<file path="config.mk">
export PLATFORM = ihp-sg13g2
export DESIGN_NAME = mano_io_port_flat
export DESIGN_NICKNAME = d
export VERILOG_FILES = /design/src/rtl/mano_io_port_if.sv /design/src/rtl/mano_io_port.sv /design/src/flat_wrapper.sv
export SDC_FILE = /design/constraint.sdc
export NUM_CORES = 1
export LEC_CHECK = 0
export ABC_AREA = 1
export BUFFER_PORTS_ARGS = -buffer_cell sg13g2_buf_2
export CORE_MARGIN = 17
export CORE_UTILIZATION = 54
export DETAILED_ROUTE_END_ITERATION = 16
export GPL_ROUTABILITY_DRIVEN = 0
export PLACE_DENSITY_LB_ADDON = 0.05
export SETUP_SLACK_MARGIN = 0.1
export SLEW_MARGIN = 20
export SYNTH_ARGS = -nofsm -noshare
export SYNTH_HDL_FRONTEND = slang
export SYNTH_SLANG_ARGS = --single-unit
</file>
<file path="constraint.sdc">
create_clock -name clk -period 3.27 [get_ports clk]
set_input_delay 0 -clock clk [delete_from_list [all_inputs] [get_ports clk]]
set_output_delay 0 -clock clk [all_outputs]
set_load 0.05 [all_outputs]
</file>
<file path="src/rtl/mano_io_port_if.sv">
// Bus bundle between the Mano core, the I/O port and the external character devices.
// The slave modport is the I/O port's view; the master modport is the core and device side.
interface mano_io_port_if #(
    parameter int unsigned DW = 8
);
    logic          cpu_inp;
    logic          cpu_out;
    logic          cpu_ion;
    logic          cpu_iof;
    logic          cpu_int_ack;
    logic [DW-1:0] ac_low;
    logic [DW-1:0] inpr_o;
    logic          fgi_o;
    logic          fgo_o;
    logic          ien_o;
    logic          irq_o;
    logic [DW-1:0] dev_in_data;
    logic          dev_in_valid;
    logic          dev_in_ready;
    logic [DW-1:0] dev_out_data;
    logic          dev_out_valid;
    logic          dev_out_ready;

    modport slave (
        input  cpu_inp, cpu_out, cpu_ion, cpu_iof, cpu_int_ack, ac_low,
        input  dev_in_data, dev_in_valid, dev_out_ready,
        output inpr_o, fgi_o, fgo_o, ien_o, irq_o,
        output dev_in_ready, dev_out_data, dev_out_valid
    );

    modport master (
        output cpu_inp, cpu_out, cpu_ion, cpu_iof, cpu_int_ack, ac_low,
        output dev_in_data, dev_in_valid, dev_out_ready,
        input  inpr_o, fgi_o, fgo_o, ien_o, irq_o,
        input  dev_in_ready, dev_out_data, dev_out_valid
    );
endinterface

</file>
<file path="src/rtl/mano_io_port.sv">
// Mano basic-computer I/O stage: INPR/FGI, OUTR/FGO with printer pacing, IEN and IRQ.
// Define MANO_IO_LOOPBACK_EN to add loop_sel, which routes OUTR back into INPR internally.
module mano_io_port #(
    parameter int unsigned DW          = 8,
    parameter int unsigned OUT_LATENCY = 4
) (
    input  logic          clk,
    input  logic          clr,
    input  logic          enable,
`ifdef MANO_IO_LOOPBACK_EN
    input  logic          loop_sel,
`endif
    mano_io_port_if.slave io
);
    localparam int unsigned CW = 8;

    typedef enum logic [1:0] {
        IDLE = 2'd0,
        SEND = 2'd1,
        PACE = 2'd2
    } state_e;

    state_e        state_q, state_d;
    logic [DW-1:0] inpr_q, inpr_d;
    logic [DW-1:0] outr_q, outr_d;
    logic [CW-1:0] cnt_q, cnt_d;
    logic          fgi_q, fgi_d;
    logic          fgo_q, fgo_d;
    logic          ien_q, ien_d;
    logic          loop_c;
    logic          dev_in_ready_c;
    logic          dev_out_valid_c;
    logic          in_hs_c;
    logic          loop_go_c;
    logic          out_acc_c;

`ifdef MANO_IO_LOOPBACK_EN
    assign loop_c = loop_sel;
`else
    assign loop_c = 1'b0;
`endif

    assign dev_in_ready_c = ~fgi_q & enable & ~loop_c;
    assign in_hs_c        = io.dev_in_valid & dev_in_ready_c;
    // Loopback can only complete once the CPU has drained the previous input character.
    assign loop_go_c      = enable & (state_q == SEND) & loop_c & ~fgi_q;
    assign out_acc_c      = enable & (state_q == SEND) & (loop_c ? ~fgi_q : io.dev_out_ready);

    always_ff @(posedge clk or posedge clr) begin
        if (clr) begin
            state_q <= IDLE;
        end else begin
            state_q <= state_d;
        end
    end

    always_comb begin
        state_d = state_q;
        if (enable) begin
            unique case (state_q)
                IDLE:    if (io.cpu_out) state_d = SEND;
                SEND:    if (out_acc_c) state_d = (OUT_LATENCY == 0) ? IDLE : PACE;
                PACE:    if (cnt_q == '0) state_d = IDLE;
                default: state_d = IDLE;
            endcase
        end
    end

    always_comb begin
        outr_d          = outr_q;
        cnt_d           = cnt_q;
        fgo_d           = fgo_q;
        dev_out_valid_c = 1'b0;
        unique case (state_q)
            IDLE: begin
                if (enable && io.cpu_out) begin
                    outr_d = io.ac_low;
                    fgo_d  = 1'b0;
                end
            end
            SEND: begin
                dev_out_valid_c = enable & ~loop_c;
                if (out_acc_c) begin
                    if (OUT_LATENCY == 0) fgo_d = 1'b1;
                    else                  cnt_d = CW'(OUT_LATENCY - 1);
                end
            end
            PACE: begin
                if (enable) begin
                    if (cnt_q == '0) fgo_d = 1'b1;
                    else             cnt_d = cnt_q - CW'(1);
                end
            end
            default: ;
        endcase
    end

    // Input flag, INPR and interrupt enable; a device load always beats a same-cycle INP.
    always_comb begin
        inpr_d = inpr_q;
        fgi_d  = fgi_q;
        ien_d  = ien_q;
        if (in_hs_c) begin
            inpr_d = io.dev_in_data;
            fgi_d  = 1'b1;
        end else if (loop_go_c) begin
            inpr_d = outr_q;
            fgi_d  = 1'b1;
        end else if (enable && io.cpu_inp && fgi_q) begin
            fgi_d  = 1'b0;
        end
        if (enable) begin
            if (io.cpu_int_ack || io.cpu_iof) ien_d = 1'b0;
            else if (io.cpu_ion)              ien_d = 1'b1;
        end
    end

    always_ff @(posedge clk or posedge clr) begin
        if (clr) begin
            inpr_q <= '0;
            outr_q <= '0;
            cnt_q  <= '0;
            fgi_q  <= 1'b0;
            fgo_q  <= 1'b1;
            ien_q  <= 1'b0;
        end else begin
            inpr_q <= inpr_d;
            outr_q <= outr_d;
            cnt_q  <= cnt_d;
            fgi_q  <= fgi_d;
            fgo_q  <= fgo_d;
            ien_q  <= ien_d;
        end
    end

    assign io.inpr_o        = inpr_q;
    assign io.fgi_o         = fgi_q;
    assign io.fgo_o         = fgo_q;
    assign io.ien_o         = ien_q;
    assign io.irq_o         = ien_q & (fgi_q | fgo_q);
    assign io.dev_in_ready  = dev_in_ready_c;
    assign io.dev_out_data  = outr_q;
    assign io.dev_out_valid = dev_out_valid_c;
endmodule

</file>
<file path="src/flat_wrapper.sv">
// flat-port wrapper written by rule: the top's interface ports become plain ports
module mano_io_port_flat 
#(
    parameter int unsigned DW          = 8,
    parameter int unsigned OUT_LATENCY = 4
)
  (clk, clr, enable, io_cpu_inp, io_cpu_out, io_cpu_ion, io_cpu_iof, io_cpu_int_ack, io_ac_low, io_dev_in_data, io_dev_in_valid, io_dev_out_ready, io_inpr_o, io_fgi_o, io_fgo_o, io_ien_o, io_irq_o, io_dev_in_ready, io_dev_out_data, io_dev_out_valid);
  mano_io_port_if #(.DW(DW)) io_i ();
  input  logic clk;
  input  logic clr;
  input  logic enable;
  input wire logic [$bits(io_i.cpu_inp)-1:0] io_cpu_inp;
  input wire logic [$bits(io_i.cpu_out)-1:0] io_cpu_out;
  input wire logic [$bits(io_i.cpu_ion)-1:0] io_cpu_ion;
  input wire logic [$bits(io_i.cpu_iof)-1:0] io_cpu_iof;
  input wire logic [$bits(io_i.cpu_int_ack)-1:0] io_cpu_int_ack;
  input wire logic [$bits(io_i.ac_low)-1:0] io_ac_low;
  input wire logic [$bits(io_i.dev_in_data)-1:0] io_dev_in_data;
  input wire logic [$bits(io_i.dev_in_valid)-1:0] io_dev_in_valid;
  input wire logic [$bits(io_i.dev_out_ready)-1:0] io_dev_out_ready;
  output wire logic [$bits(io_i.inpr_o)-1:0] io_inpr_o;
  output wire logic [$bits(io_i.fgi_o)-1:0] io_fgi_o;
  output wire logic [$bits(io_i.fgo_o)-1:0] io_fgo_o;
  output wire logic [$bits(io_i.ien_o)-1:0] io_ien_o;
  output wire logic [$bits(io_i.irq_o)-1:0] io_irq_o;
  output wire logic [$bits(io_i.dev_in_ready)-1:0] io_dev_in_ready;
  output wire logic [$bits(io_i.dev_out_data)-1:0] io_dev_out_data;
  output wire logic [$bits(io_i.dev_out_valid)-1:0] io_dev_out_valid;
  assign io_i.cpu_inp = io_cpu_inp;
  assign io_i.cpu_out = io_cpu_out;
  assign io_i.cpu_ion = io_cpu_ion;
  assign io_i.cpu_iof = io_cpu_iof;
  assign io_i.cpu_int_ack = io_cpu_int_ack;
  assign io_i.ac_low = io_ac_low;
  assign io_i.dev_in_data = io_dev_in_data;
  assign io_i.dev_in_valid = io_dev_in_valid;
  assign io_i.dev_out_ready = io_dev_out_ready;
  assign io_inpr_o = io_i.inpr_o;
  assign io_fgi_o = io_i.fgi_o;
  assign io_fgo_o = io_i.fgo_o;
  assign io_ien_o = io_i.ien_o;
  assign io_irq_o = io_i.irq_o;
  assign io_dev_in_ready = io_i.dev_in_ready;
  assign io_dev_out_data = io_i.dev_out_data;
  assign io_dev_out_valid = io_i.dev_out_valid;
  mano_io_port #(.DW(DW), .OUT_LATENCY(OUT_LATENCY)) u_core (.clk(clk), .clr(clr), .enable(enable), .io(io_i));
endmodule
</file>
# [Word-level counts from Yosys, hierarchy flattened]
# Index checks and enable logic that the tools add are counted.
[totals] regBits=29 word_cells=56 output_inout_bits=22
[classes] n_reduce_logical=15 addsub=1 eq_ne=8 muxes=18 bitwise=7
[op_table] cell="$mux 8" count=4
[op_table] cell="$pmux 8 s2" count=1
[op_table] cell="$reduce_and 4->1" count=3
[op_table] cell="$logic_not 8->1" count=1
[op_table] cell="$mux 1" count=8
[op_table] cell="$reduce_bool 2->1" count=4
[op_table] cell="$sub 8x1->8 const B" count=1
[op_table] cell="$mux 2" count=3
[op_table] cell="$ne 2x1->1 const B" count=3
[op_table] cell="$ne 2x2->1 const B" count=3
[op_table] cell="$pmux 2 s3" count=1
[op_table] cell="$and 1x1->1" count=5
[op_table] cell="$reduce_and 2->1" count=2
[op_table] cell="$logic_and 1x1->1" count=3
[op_table] cell="$eq 2x1->1 const B" count=1
[op_table] cell="$eq 2x2->1 const B" count=1
[op_table] cell="$logic_not 2->1" count=1
[op_table] cell="$pmux 1 s2" count=1
[op_table] cell="$logic_or 1x1->1" count=1
[op_table] cell="$not 1->1" count=1
[op_table] cell="$or 1x1->1" count=1

# [Logic depth before layout (Yosys ltp)]
# Gate-level depths: netlist of the first run.
[logic_depth] ltp_word=5 mapped_depth=9 mapped_depth_nobuf=9

# [Worst setup path after synthesis of the first run]
# Ideal clock, no wire load.
[synth_timing] kind="register to register" start="register u_core.fgi_q (netlist: u_core.io.fgi_o)" end="register u_core.inpr_q[0] (netlist: u_core.io.inpr_o[0])" path_buffers=1 path_stages_with_launch=5 required_time_ns=3.149 arrival_ns=1.122 slack_ns=2.027 cell_sequence="dfrbpq_1 nor2_1 nand2_1 buf_1 mux2_1"
[synth_between] elab_chain_cells=3
[synth_rtl] item="from (decl)" line="mano_io_port.sv:27" text="logic fgi_q, fgi_d;"
[synth_rtl] item="from (signal assigned)" line="mano_io_port.sv:130" text="fgi_q <= fgi_d;"
[synth_rtl] item="$not 1->1" line="mano_io_port.sv:43" text="assign dev_in_ready_c = ~fgi_q & enable & ~loop_c;"
[synth_rtl] item="$and 1x1->1" line="mano_io_port.sv:43"
[synth_rtl] item="net io_dev_in_ready" line="flat_wrapper.sv:26" text="output wire logic [$bits(io_i.dev_in_ready)-1:0] io_dev_in_ready;"
[synth_rtl] item="$and 1x1->1" line="mano_io_port.sv:44" text="assign in_hs_c = io.dev_in_valid & dev_in_ready_c;"
[synth_rtl] item="to (signal assigned)" line="mano_io_port.sv:127" text="inpr_q <= inpr_d;"
[synth_rtl] item="to (decl)" line="mano_io_port.sv:24" text="logic [DW-1:0] inpr_q, inpr_d;"
# The timed path passes the listed nets, and every way through them passes these cells.
# A chain may end at the register's enable or synchronous reset.

# [Worst setup path in the final report of the first run]
[layout_timing] start="register u_core.state_q[0]" end="register u_core.outr_q[5] (netlist: u_core.io.dev_out_data[5])"
[layout_between] elab_chain_cells=2
[layout_rtl] item="from (decl)" line="mano_io_port.sv:23" text="state_e state_q, state_d;"
[layout_rtl] item="from (signal assigned)" line="mano_io_port.sv:53" text="state_q <= state_d;"
[layout_rtl] item="$logic_not 2->1" line="mano_io_port.sv:74" text="unique case (state_q)"
[layout_rtl] item="$reduce_and 2->1 (no line)"
[layout_rtl] item="to (signal assigned)" line="mano_io_port.sv:128" text="outr_q <= outr_d;"
[layout_rtl] item="to (decl)" line="mano_io_port.sv:25" text="logic [DW-1:0] outr_q, outr_d;"
# No other way between the ends.

==> results.py, run 1 <==
metrics = {
    "setup_path": {
        "crit_slowest_cell": "buf_1",
        "r2r.worst_path.cells": 8,
        "critPathMaxFanout": 8,
        "path_depth": 8,
        "critPathMaxStageDelay_ns": 0.24,
        "cp.buffers_inverters": 3,
        "endpoint_kind": "flop",
        "worstPathArrival_ns": 1.56,
        "path_common_cell": "inv_1",
        "crit_type": "reg -> reg",
        "worstPathCellList": "inv_1 > nor2_1 > inv_1 > a21oi_1 > nor3_1 > nand3_1 > buf_1 > mux2_1",
        "crit_required_ns": 3.38,
        "start_kind": "flop",
        "crit_family": "simple AND/OR/NAND/NOR gates",
    },
    "clock_tree": {
        "clk_pin_slew_ns": 0.05,
        "cts_resized": 0,
        "cts_max_level": 3,
        "cts_tree": "done",
        "clk_latency_ns": 0.23,
        "cts_buffers": 9,
        "clock-root-buffer": "buf_2",
        "clock_path_buffers": 2,
        "clkSinkCount": 29,
    },
    "placed_design": {
        "buffer_ports.inserted": 47,
        "hpwl_mm": 3.70,
        "post-place-ws_ns": 1.90,
        "dpl_cell_area_um2": 2900,
    },
    "sta": {
        "finalCriticalPeriod_ns": 1.45,
        "slew_violations": 0,
        "rsz0062_at_grt": "no",
        "fin_crit_sh": 0.444,
        "setup_violations": 0,
        "timing.fmax_mhz": 688,
        "timing.final.ws_setup_ns": 1.82,
        "tns_ns": 0,
        "max_slew.worst_pin.slew_ns": 0.332,
        "drv_fanout": 0,
        "fin_worst_skew_ns": 0.00950,
        "hold_violations": 0,
        "slew_headroom": 0.867,
    },
    "route": {
        "drtPass1Iterations": 4,
        "wl_mm": 4.94,
        "metal2Wirelength_mm": 2.75,
        "post-route-drc-count": 0,
        "vias": 1180,
        "wl_metal4_um": 55,
        "dr.first_iter.drc_count": 71,
        "viasPerCell": 5.39,
        "wl_metal3_mm": 2.13,
        "wl_per_cell_um": 22.6,
        "ant_nets": 0,
    },
    "finish": {
        "final_cell_mix": "buf_2, nand2_1, dfrbpq_1",
        "fin_nets": 244,
        "diodes": 0,
        "drive_above_1_share": 0.283,
        "layout_commonest_cell": "buf_2",
        "final_area_um2": 3300,
        "areaGrowthSynthToFinish_pct": 36.1,
        "nFillCells": 172,
    },
    "yosys": {
        "synth_top_area_cell": "dfrbpq_1",
        "ys_top_cells_by_area": "dfrbpq_1, mux2_1, nand2_1",
        "synth_seq_cells": 29,
        "ys_seq_area_frac": 0.585,
        "syn_inst": 135,
        "synth.avg_cell_area_um2": 18.0,
        "ys_types": 19,
        "yosys.area.top_type_share": 0.585,
        "yosysWarnings": 1,
        "syn-cell-area_um2": 2430,
        "syn-num-nets": 161,
    },
    "global_routing": {
        "globalRouteTotalUtil": 0.0708,
        "grt_remaining_overflow": 0,
        "grt_max_degree": 9,
        "antenna_found_initial": 0,
        "grt_pass1_wl_mm": 7.90,
        "grt_pass1_vias": 1217,
    },
    "floorplan": {
        "die_x_um": 101,
        "dieArea_um2": 10200,
        "initial_utilization": 0.566,
        "boundaryPins": 48,
        "die_height_um": 101,
        "row_count": 17,
        "core-area_um2": 4290,
        "tap_cells": 0,
    },
    "status": {
        "status": "finished, final reports clean",
    },
    "power_and_ir_drop": {
        "power_mw": 1.38,
        "peakVddDrop_mv": 4.69,
        "power_density_nw_per_um2": 418,
        "p_leak_nw": 88.2,
    },
    "hold_path": {
        "hold_path_class": "in -> async",
    },
    "job": {
        "cap_violations": 0,
    },
}
==> per-layer routing <==
layer / track usage / share of wire
Metal2: 0.190 / 0.56
Metal3: 0.105 / 0.43
Metal4: 0 / 0.011
Metal5: 0 / 0
==> stage by stage <==
| stage | cells | utilization | hold WS (ns) |
|---|---|---|---|
| 2_1_floorplan | 135 | - | 0.0737 |
| 3_3_place_gp | 188 | 0.675 | 0.188 |
| 3_5_place_dp | 188 | 0.675 | 0.183 |
| 4_1_cts | 219 | 0.771 | 0.0529 |
| 5_1_grt | 219 | 0.771 | 0.0467 |
| 6_report | 219 | 0.771 | 0.0582 |
==> power by group <==
part	internal, mW	switching (mW)	total, mW
registers	0.668	0.0586	0.726
logic	0.182	0.334	0.516
clock network	0.0566	0.0811	0.138
==> layout make-up <==
cell class	count	area, µm²	area share
Sequential cell	29	1420	0.430
Multi-Input combinational cell	88	904	0.273
Timing Repair Buffer	74	795	0.241
Inverter	16	87.1	0.0264
Clock buffer	9	81.6	0.0247
Clock inverter	3	16.3	0.00494
==> cell families after synthesis <==
kind of cell / after synthesis / synth area share
multiplexers: 16 / 0.120
AND/OR/NAND/NOR: 57 / 0.194
AO/OA/AOI/OAI: 15 / 0.0590
flip-flops: 29 / 0.585
buffers and inverters: 18 / 0.0426
==> sequential cells by signal, indices dropped and copies added (netlist names) <==
signal / count
u_core.io.ien_o: 1
u_core.io.dev_out_data: 8
u_core.io.fgi_o: 1
u_core.state_q: 2
u_core.io.fgo_o: 1
u_core.cnt_q: 8
u_core.io.inpr_o: 8
==> worst reg2reg max path, stage by stage (launching register included) <==
cell and delay (ns):
dfrbpq_1 0.20, inv_1 0.07, nor2_1 0.06, inv_1 0.07
a21oi_1 0.06, nor3_1 0.23, nand3_1 0.21, buf_1 0.24
mux2_1 0.19
==> cell usage after synthesis, drive strengths merged <==
library cell	n
nor2b	1
a21oi	10
nand3b	1
a22oi	1
nor3	3
nand3	11
inv	16
dfrbpq	29
mux2	16
o21ai	4
nand2	34
buf	2
nor2	6
or2	1
==> what timing repair did <==
item                      4_1_cts  5_1_grt
hold buffers                   19        0
hold endpoints to repair       18        0
setup buffers                   0        0
==> path summary, 6_finish.rpt <==
| path | start | to | slack (ns) |
|---|---|---|---|
| min in group clk | io_dev_in_valid | u_core.io.inpr_o[1] | 0.11 |
| min reg2reg | u_core.cnt_q[7] | u_core.cnt_q[7] | 0.31 |
| min | clr | u_core.io.dev_out_data[5] | 0.06 |
| max | u_core.state_q[0] | u_core.io.dev_out_data[5] | 1.82 |
| max reg2reg | u_core.state_q[0] | u_core.io.dev_out_data[5] | 1.82 |
| max in group asynchronous | clr | u_core.io.inpr_o[2] | 2.68 |
(Power assumes the default switching activity.)
==> run 2, diff against run 1 <==
Settings changed: ABC_AREA 1 to 0, CORE_UTILIZATION 54 to 50.
Clock period 3.27 ns to 1.5 ns, I/O delays scaled along.
==> run 2 against run 1 <==
Compared with the run above: sequential share of layout area is 0.21 points lower; sequential cell count stayed put; register-to-register slack worse by 1.4 ns; combinational power is 83% higher; critical path depth is 2 lower; cell count is 8.2% lower; global-route usage is 0.32 points lower; die area is 4.8% higher; non-clock buffer count is 3 higher; critical endpoint is now u_core.io.ien_o.
==> results.py, run 2 <==
metrics = {
    "setup_path": {
        "crit_required_ns": 1.60,
        "crit_type": "in -> reg",
        "worstPathArrival_ns": 1.34,
        "start_kind": "input pin",
        "endpoint_kind": "flop",
        "reg2reg_slack_ns": 0.45,
        "critPathMaxFanout": 1,
    },
    "power_and_ir_drop": {
        "intPower_mw": 1.91,
        "power_density_nw_per_um2": 844,
        "peakVddDrop_mv": 4.72,
        "switchingPower_uw": 892,
        "pwr-share-comb": 0.336,
        "p_leak_nw": 96.1,
        "clockPowerShare": 0.105,
        "switching_share": 0.318,
        "seq_power_share": 0.559,
    },
    "yosys": {
        "syn-cell-area_um2": 2410,
        "syn_inst": 114,
        "ys_types": 28,
        "yosys.area.top_type_share": 0.589,
        "ys_top_cells_by_area": "dfrbpq_1, mux2_1, o21ai_1",
        "syn-num-nets": 140,
        "synth_top_area_cell": "dfrbpq_1",
        "synth.avg_cell_area_um2": 21.2,
        "yosys-top-cells-count": "dfrbpq_1, mux2_1, inv_1, o21ai_1, a21oi_1",
        "yosysWarnings": 1,
        "synth_seq_cells": 29,
        "synth_flop_cell": "dfrbpq_1",
        "ys_seq_area_frac": 0.589,
        "synth.most_common_cell": "dfrbpq_1",
    },
    "floorplan": {
        "row_count": 17,
        "die_height_um": 103,
        "boundaryPins": 48,
        "dieArea_um2": 10700,
        "die_x_um": 103,
        "initial_utilization": 0.543,
        "tap_cells": 0,
        "core-area_um2": 4440,
    },
    "sta": {
        "finalHoldWorstSlack_ns": 0.0123,
        "drv_fanout": 0,
        "tns_ns": 0,
        "slew_headroom": 0.891,
        "hold_violations": 0,
        "setup_violations": 0,
        "timing.fmax_mhz": 808,
        "rsz0062_at_grt": "no",
        "fin_crit_sh": 0.825,
        "slew_violations": 0,
        "fin_worst_skew_ns": 0.0106,
        "max_slew.worst_pin.slew_ns": 0.273,
        "finalCriticalPeriod_ns": 1.24,
    },
    "clock_tree": {
        "cts_setup_buffers": 0,
        "cts_tree": "done",
        "cts_max_level": 3,
        "clock_path_buffers": 2,
        "cts_buffers": 9,
        "clk_latency_ns": 0.23,
        "clkSinkCount": 29,
        "clk_pin_slew_ns": 0.04,
        "clock-root-buffer": "buf_2",
    },
    "finish": {
        "drive_above_1_share": 0.318,
        "nFillCells": 187,
        "layout_commonest_cell": "buf_2",
        "diodes": 0,
        "area.sequential_um2": 1420,
        "areaGrowthSynthToFinish_pct": 37.7,
        "final_cell_mix": "buf_2, dfrbpq_1, dlygate4sd3_1",
        "multiInputGateArea_um2": 902,
        "fin_nets": 226,
    },
    "route": {
        "post-route-drc-count": 0,
        "ant_nets": 0,
        "wl_per_cell_um": 24.4,
        "viasPerCell": 5.46,
        "drtPass1Iterations": 4,
        "vias": 1098,
        "wl_mm": 4.91,
        "dr.first_iter.drc_count": 55,
    },
    "placed_design": {
        "hpwl_mm": 3.58,
        "buffer_ports.inserted": 47,
    },
    "job": {
        "cap_violations": 0,
    },
    "global_routing": {
        "antenna_found_initial": 0,
        "grt_pass1_wl_mm": 7.74,
        "grt_pass1_vias": 1204,
        "grt_max_degree": 9,
        "globalRouteTotalUtil": 0.0676,
        "grt_remaining_overflow": 0,
    },
    "status": {
        "status": "finished, final reports clean",
    },
    "hold_path": {
        "hold_path_class": "in -> reg",
    },
}
-- run 2: cell count changes after synthesis, moves of 3 or more --
cell,previous run,this run
a21o_1,0,4
nor4_2,0,3
inv_1,16,9
o21ai_1,4,9
nand2b_1,0,3
nand2_1,31,5
nand3_1,11,1
-- run 2: timing repair --
action	CTS	global route
endpoints found under the hold margin	20	0
setup endpoints to repair	0	0
hold buffers	22	0
gates resized for setup	0	0
-- run 2: worst paths after layout --
path / to / startpoint / cells after the start
worst min register to register: u_core.cnt_q[7] / u_core.cnt_q[7] / 2
max in group asynchronous: u_core.io.dev_out_data[7] / clr / 5
worst max register to register: u_core.cnt_q[5] / u_core.cnt_q[2] / 4
worst max-delay path: u_core.io.ien_o / io_cpu_iof / 6
min in group asynchronous: u_core.io.inpr_o[5] / clr / 3
worst min-delay path: u_core.io.fgi_o / io_cpu_inp / 3
-- run 2: critical path, cell delays in order --
cell           delay [ns]
dlygate4sd3_1        0.36
buf_2                0.07
or2_1                0.09
dlygate4sd3_1        0.38
a21oi_1              0.07
dlygate4sd3_1        0.37
-- run 2: layout make-up --
type,count,share of cell area
Sequential cell,29,0.428
Multi-Input combinational cell,73,0.272
Timing Repair Buffer,77,0.254
Clock buffer,9,0.0246
Inverter,10,0.0169
Clock inverter,3,0.00492
-- run 2: cells by family after synthesis --
| logic type | after synthesis | share of synthesized area |
|---|---|---|
| simple gates | 30 | 0.132 |
| flops | 29 | 0.589 |
| compound gates | 25 | 0.106 |
| mux | 18 | 0.135 |
| buf+inv | 12 | 0.0369 |
-- run 2: power by group through the flow --
stage          Sequential, mW  Clock (mW)  Combinational, mW
2_1_floorplan            1.83           0              0.374
5_1_grt                  1.59       0.335               1.01
3_3_place_gp             1.56           0              0.894
3_5_place_dp             1.57           0              0.905
6_report                 1.57       0.294              0.942
4_1_cts                  1.56       0.303              0.943
-- run 2: metrics by stage --
| step | area, µm² | setup slack [ns] | utilization | cells | power [mW] |
|---|---|---|---|---|---|
| 6_report | 3320 | 0.263 | 0.748 | 201 | 2.80 |
| 3_3_place_gp | 2860 | 0.546 | 0.645 | 167 | 2.46 |
| 4_1_cts | 3320 | 0.270 | 0.748 | 201 | 2.81 |
| 2_1_floorplan | 2410 | 0.552 | - | 114 | 2.21 |
| 5_1_grt | 3320 | 0.248 | 0.748 | 201 | 2.94 |
| 3_5_place_dp | 2860 | 0.507 | 0.645 | 167 | 2.48 |
-- run 2: layer usage --
metal / GRT usage / routed length [µm] / vias up
Metal1: - / - / 597
Metal2: 0.164 / 2530 / 492
Metal3: 0.113 / 2360 / 9
Metal4: 0 / 22 / 0
Metal5: 0 / 0 / -
==> run 3, diff against run 2 <==
Settings changed: CORE_UTILIZATION 50 to 46.
Clock period 1.5 ns to 1 ns, I/O delays scaled along.
==> run 3 against run 2 <==
Compared with the run above: sequential cell count did not move; global-route usage hardly changed; core utilization is 2.5 points lower; non-clock buffer count up 14; sequential share of layout area down 2.4 points; wire length increased by 3.1%; largest cell class unchanged.
==> results.py, run 3 (synthesis results as in run 2) <==
metrics = {
    "clock_tree": {
        "clk_pin_slew_ns": 0.04,
        "clock-root-buffer": "buf_4",
        "cts_tree": "done",
        "cts_max_level": 3,
        "clock_path_buffers": 2,
        "clk_latency_ns": 0.22,
        "cts_buffers": 9,
        "clkSinkCount": 29,
    },
    "setup_path": {
        "crit_slowest_cell": "dfrbpq_2",
        "crit_type": "reg -> reg",
        "critPathMaxStageDelay_ns": 0.19,
        "endpoint_kind": "flop",
        "start_kind": "flop",
        "worstPathCellList": "nor4_2 > buf_2 > a21oi_2 > buf_1 > a22oi_1 > o21ai_1",
        "crit_required_ns": 1.10,
        "cp.buffers_inverters": 2,
        "worstPathArrival_ns": 1.02,
        "critPathMaxFanout": 5,
        "crit_family": "buffers and inverters",
    },
    "route": {
        "dr.first_iter.drc_count": 63,
        "viasPerCell": 5.20,
        "metal2Wirelength_mm": 3.16,
        "wl_mm": 5.06,
        "vias": 1138,
        "drtPass1Iterations": 4,
        "wl_metal3_mm": 1.83,
        "wl_per_cell_um": 23.1,
        "wl_metal4_um": 74,
        "post-route-drc-count": 0,
        "ant_nets": 0,
    },
    "global_routing": {
        "antenna_found_initial": 0,
        "globalRouteTotalUtil": 0.0674,
        "grt_remaining_overflow": 0,
        "grt_max_degree": 9,
        "grt_pass1_vias": 1253,
        "grt_pass1_wl_mm": 8.07,
    },
    "sta": {
        "timing.fmax_mhz": 1090,
        "hold_violations": 0,
        "drv_fanout": 0,
        "tns_ns": 0,
        "slew_headroom": 0.910,
        "timing.final.ws_setup_ns": 0.0801,
        "fin_worst_skew_ns": 0.00439,
        "finalCriticalPeriod_ns": 0.920,
        "rsz0062_at_grt": "yes",
        "fin_crit_sh": 0.920,
        "slew_violations": 0,
        "max_slew.worst_pin.slew_ns": 0.225,
        "setup_violations": 0,
    },
    "floorplan": {
        "initial_utilization": 0.492,
        "die_height_um": 106,
        "die_x_um": 106,
        "row_count": 18,
        "dieArea_um2": 11300,
        "core-area_um2": 4900,
        "tap_cells": 0,
        "boundaryPins": 48,
    },
    "power_and_ir_drop": {
        "power_density_nw_per_um2": 1310,
        "switching_share": 0.306,
        "peakVddDrop_mv": 11.9,
        "seq_power_share": 0.501,
        "p_leak_nw": 117,
        "intPower_mw": 3.21,
        "clockPowerShare": 0.145,
        "pwr-share-comb": 0.354,
        "switchingPower_mw": 1.41,
    },
    "hold_path": {
        "hold_path_class": "in -> reg",
    },
    "finish": {
        "nFillCells": 203,
        "drive_above_1_share": 0.361,
        "areaGrowthSynthToFinish_pct": 46.8,
        "diodes": 0,
        "fin_nets": 240,
        "final_cell_mix": "buf_2, dfrbpq_1, buf_1",
        "layout_commonest_cell": "buf_2",
    },
    "placed_design": {
        "hpwl_mm": 3.73,
        "post-place-ws_ns": 0.00220,
        "buffer_ports.inserted": 47,
    },
    "status": {
        "status": "finished, final reports clean",
    },
    "job": {
        "cap_violations": 0,
    },
}
-- run 3: power by group through the flow --
stage,Sequential [mW],Clock (mW),Combinational [mW]
floorplan,2.75,0,0.560
global placement,2.31,0,1.47
detailed placement,2.32,0,1.50
global route,2.36,0.736,1.76
finish,2.32,0.670,1.64
CTS,2.32,0.684,1.62
-- run 3: what timing repair did --
| item | CTS | global route |
|---|---|---|
| pin swaps | 11 | 8 |
| gates resized for setup | 6 | 3 |
| hold endpoints to repair | 17 | 0 |
| setup buffers | 8 | 2 |
| setup endpoints to repair | 19 | 19 |
| hold buffers | 18 | 0 |
-- run 3: path summary, 6_finish.rpt --
check | start | endpoint | slack (ns) | depth (start not counted)
max | u_core.cnt_q[2] | u_core.cnt_q[2] | 0.08 | 6
min | io_dev_out_ready | u_core.state_q[1] | 0.02 | 3
max reg2reg | u_core.cnt_q[2] | u_core.cnt_q[2] | 0.08 | 6
min reg2reg | u_core.cnt_q[7] | u_core.cnt_q[7] | 0.29 | 2
max in group asynchronous | clr | u_core.io.inpr_o[1] | 0.58 | 3
min in group asynchronous | clr | u_core.io.dev_out_data[6] | 0.13 | 2
-- run 3: layout make-up --
cell class / count / area [µm²] / share of cell area
clock inverter: 3 / 16.3 / 0.00461
clock buffer: 13 / 160 / 0.0451
timing repair buffer: 91 / 958 / 0.271
inverter: 10 / 56.2 / 0.0159
multi-input combinational: 73 / 922 / 0.260
sequential: 29 / 1430 / 0.403
-- run 3: routing by layer --
metal / part of all wire / track usage / vias up
Metal5: 0 / 0 / -
Metal4: 0.015 / 0.00301 / 0
Metal3: 0.36 / 0.0939 / 13
Metal2: 0.62 / 0.184 / 494
Metal1: - / - / 631
-- run 3: stage by stage --
stage	std cells	utilization	total power [mW]	cell area, µm²	hold WS, ns
floorplan	114	-	3.31	2410	0.124
global placement	175	0.604	3.78	2960	0.185
detailed placement	175	0.604	3.82	2960	0.182
CTS	217	0.717	4.63	3510	0.00898
global route	219	0.723	4.86	3540	0.0168
finish	219	0.723	4.63	3540	0.0234
-- run 3: worst register-to-register path, stage by stage (launching register included) --
cell      delay, ns
dfrbpq_2       0.19
nor4_2         0.16
buf_2          0.13
a21oi_2        0.10
buf_1          0.10
a22oi_1        0.08
o21ai_1        0.05
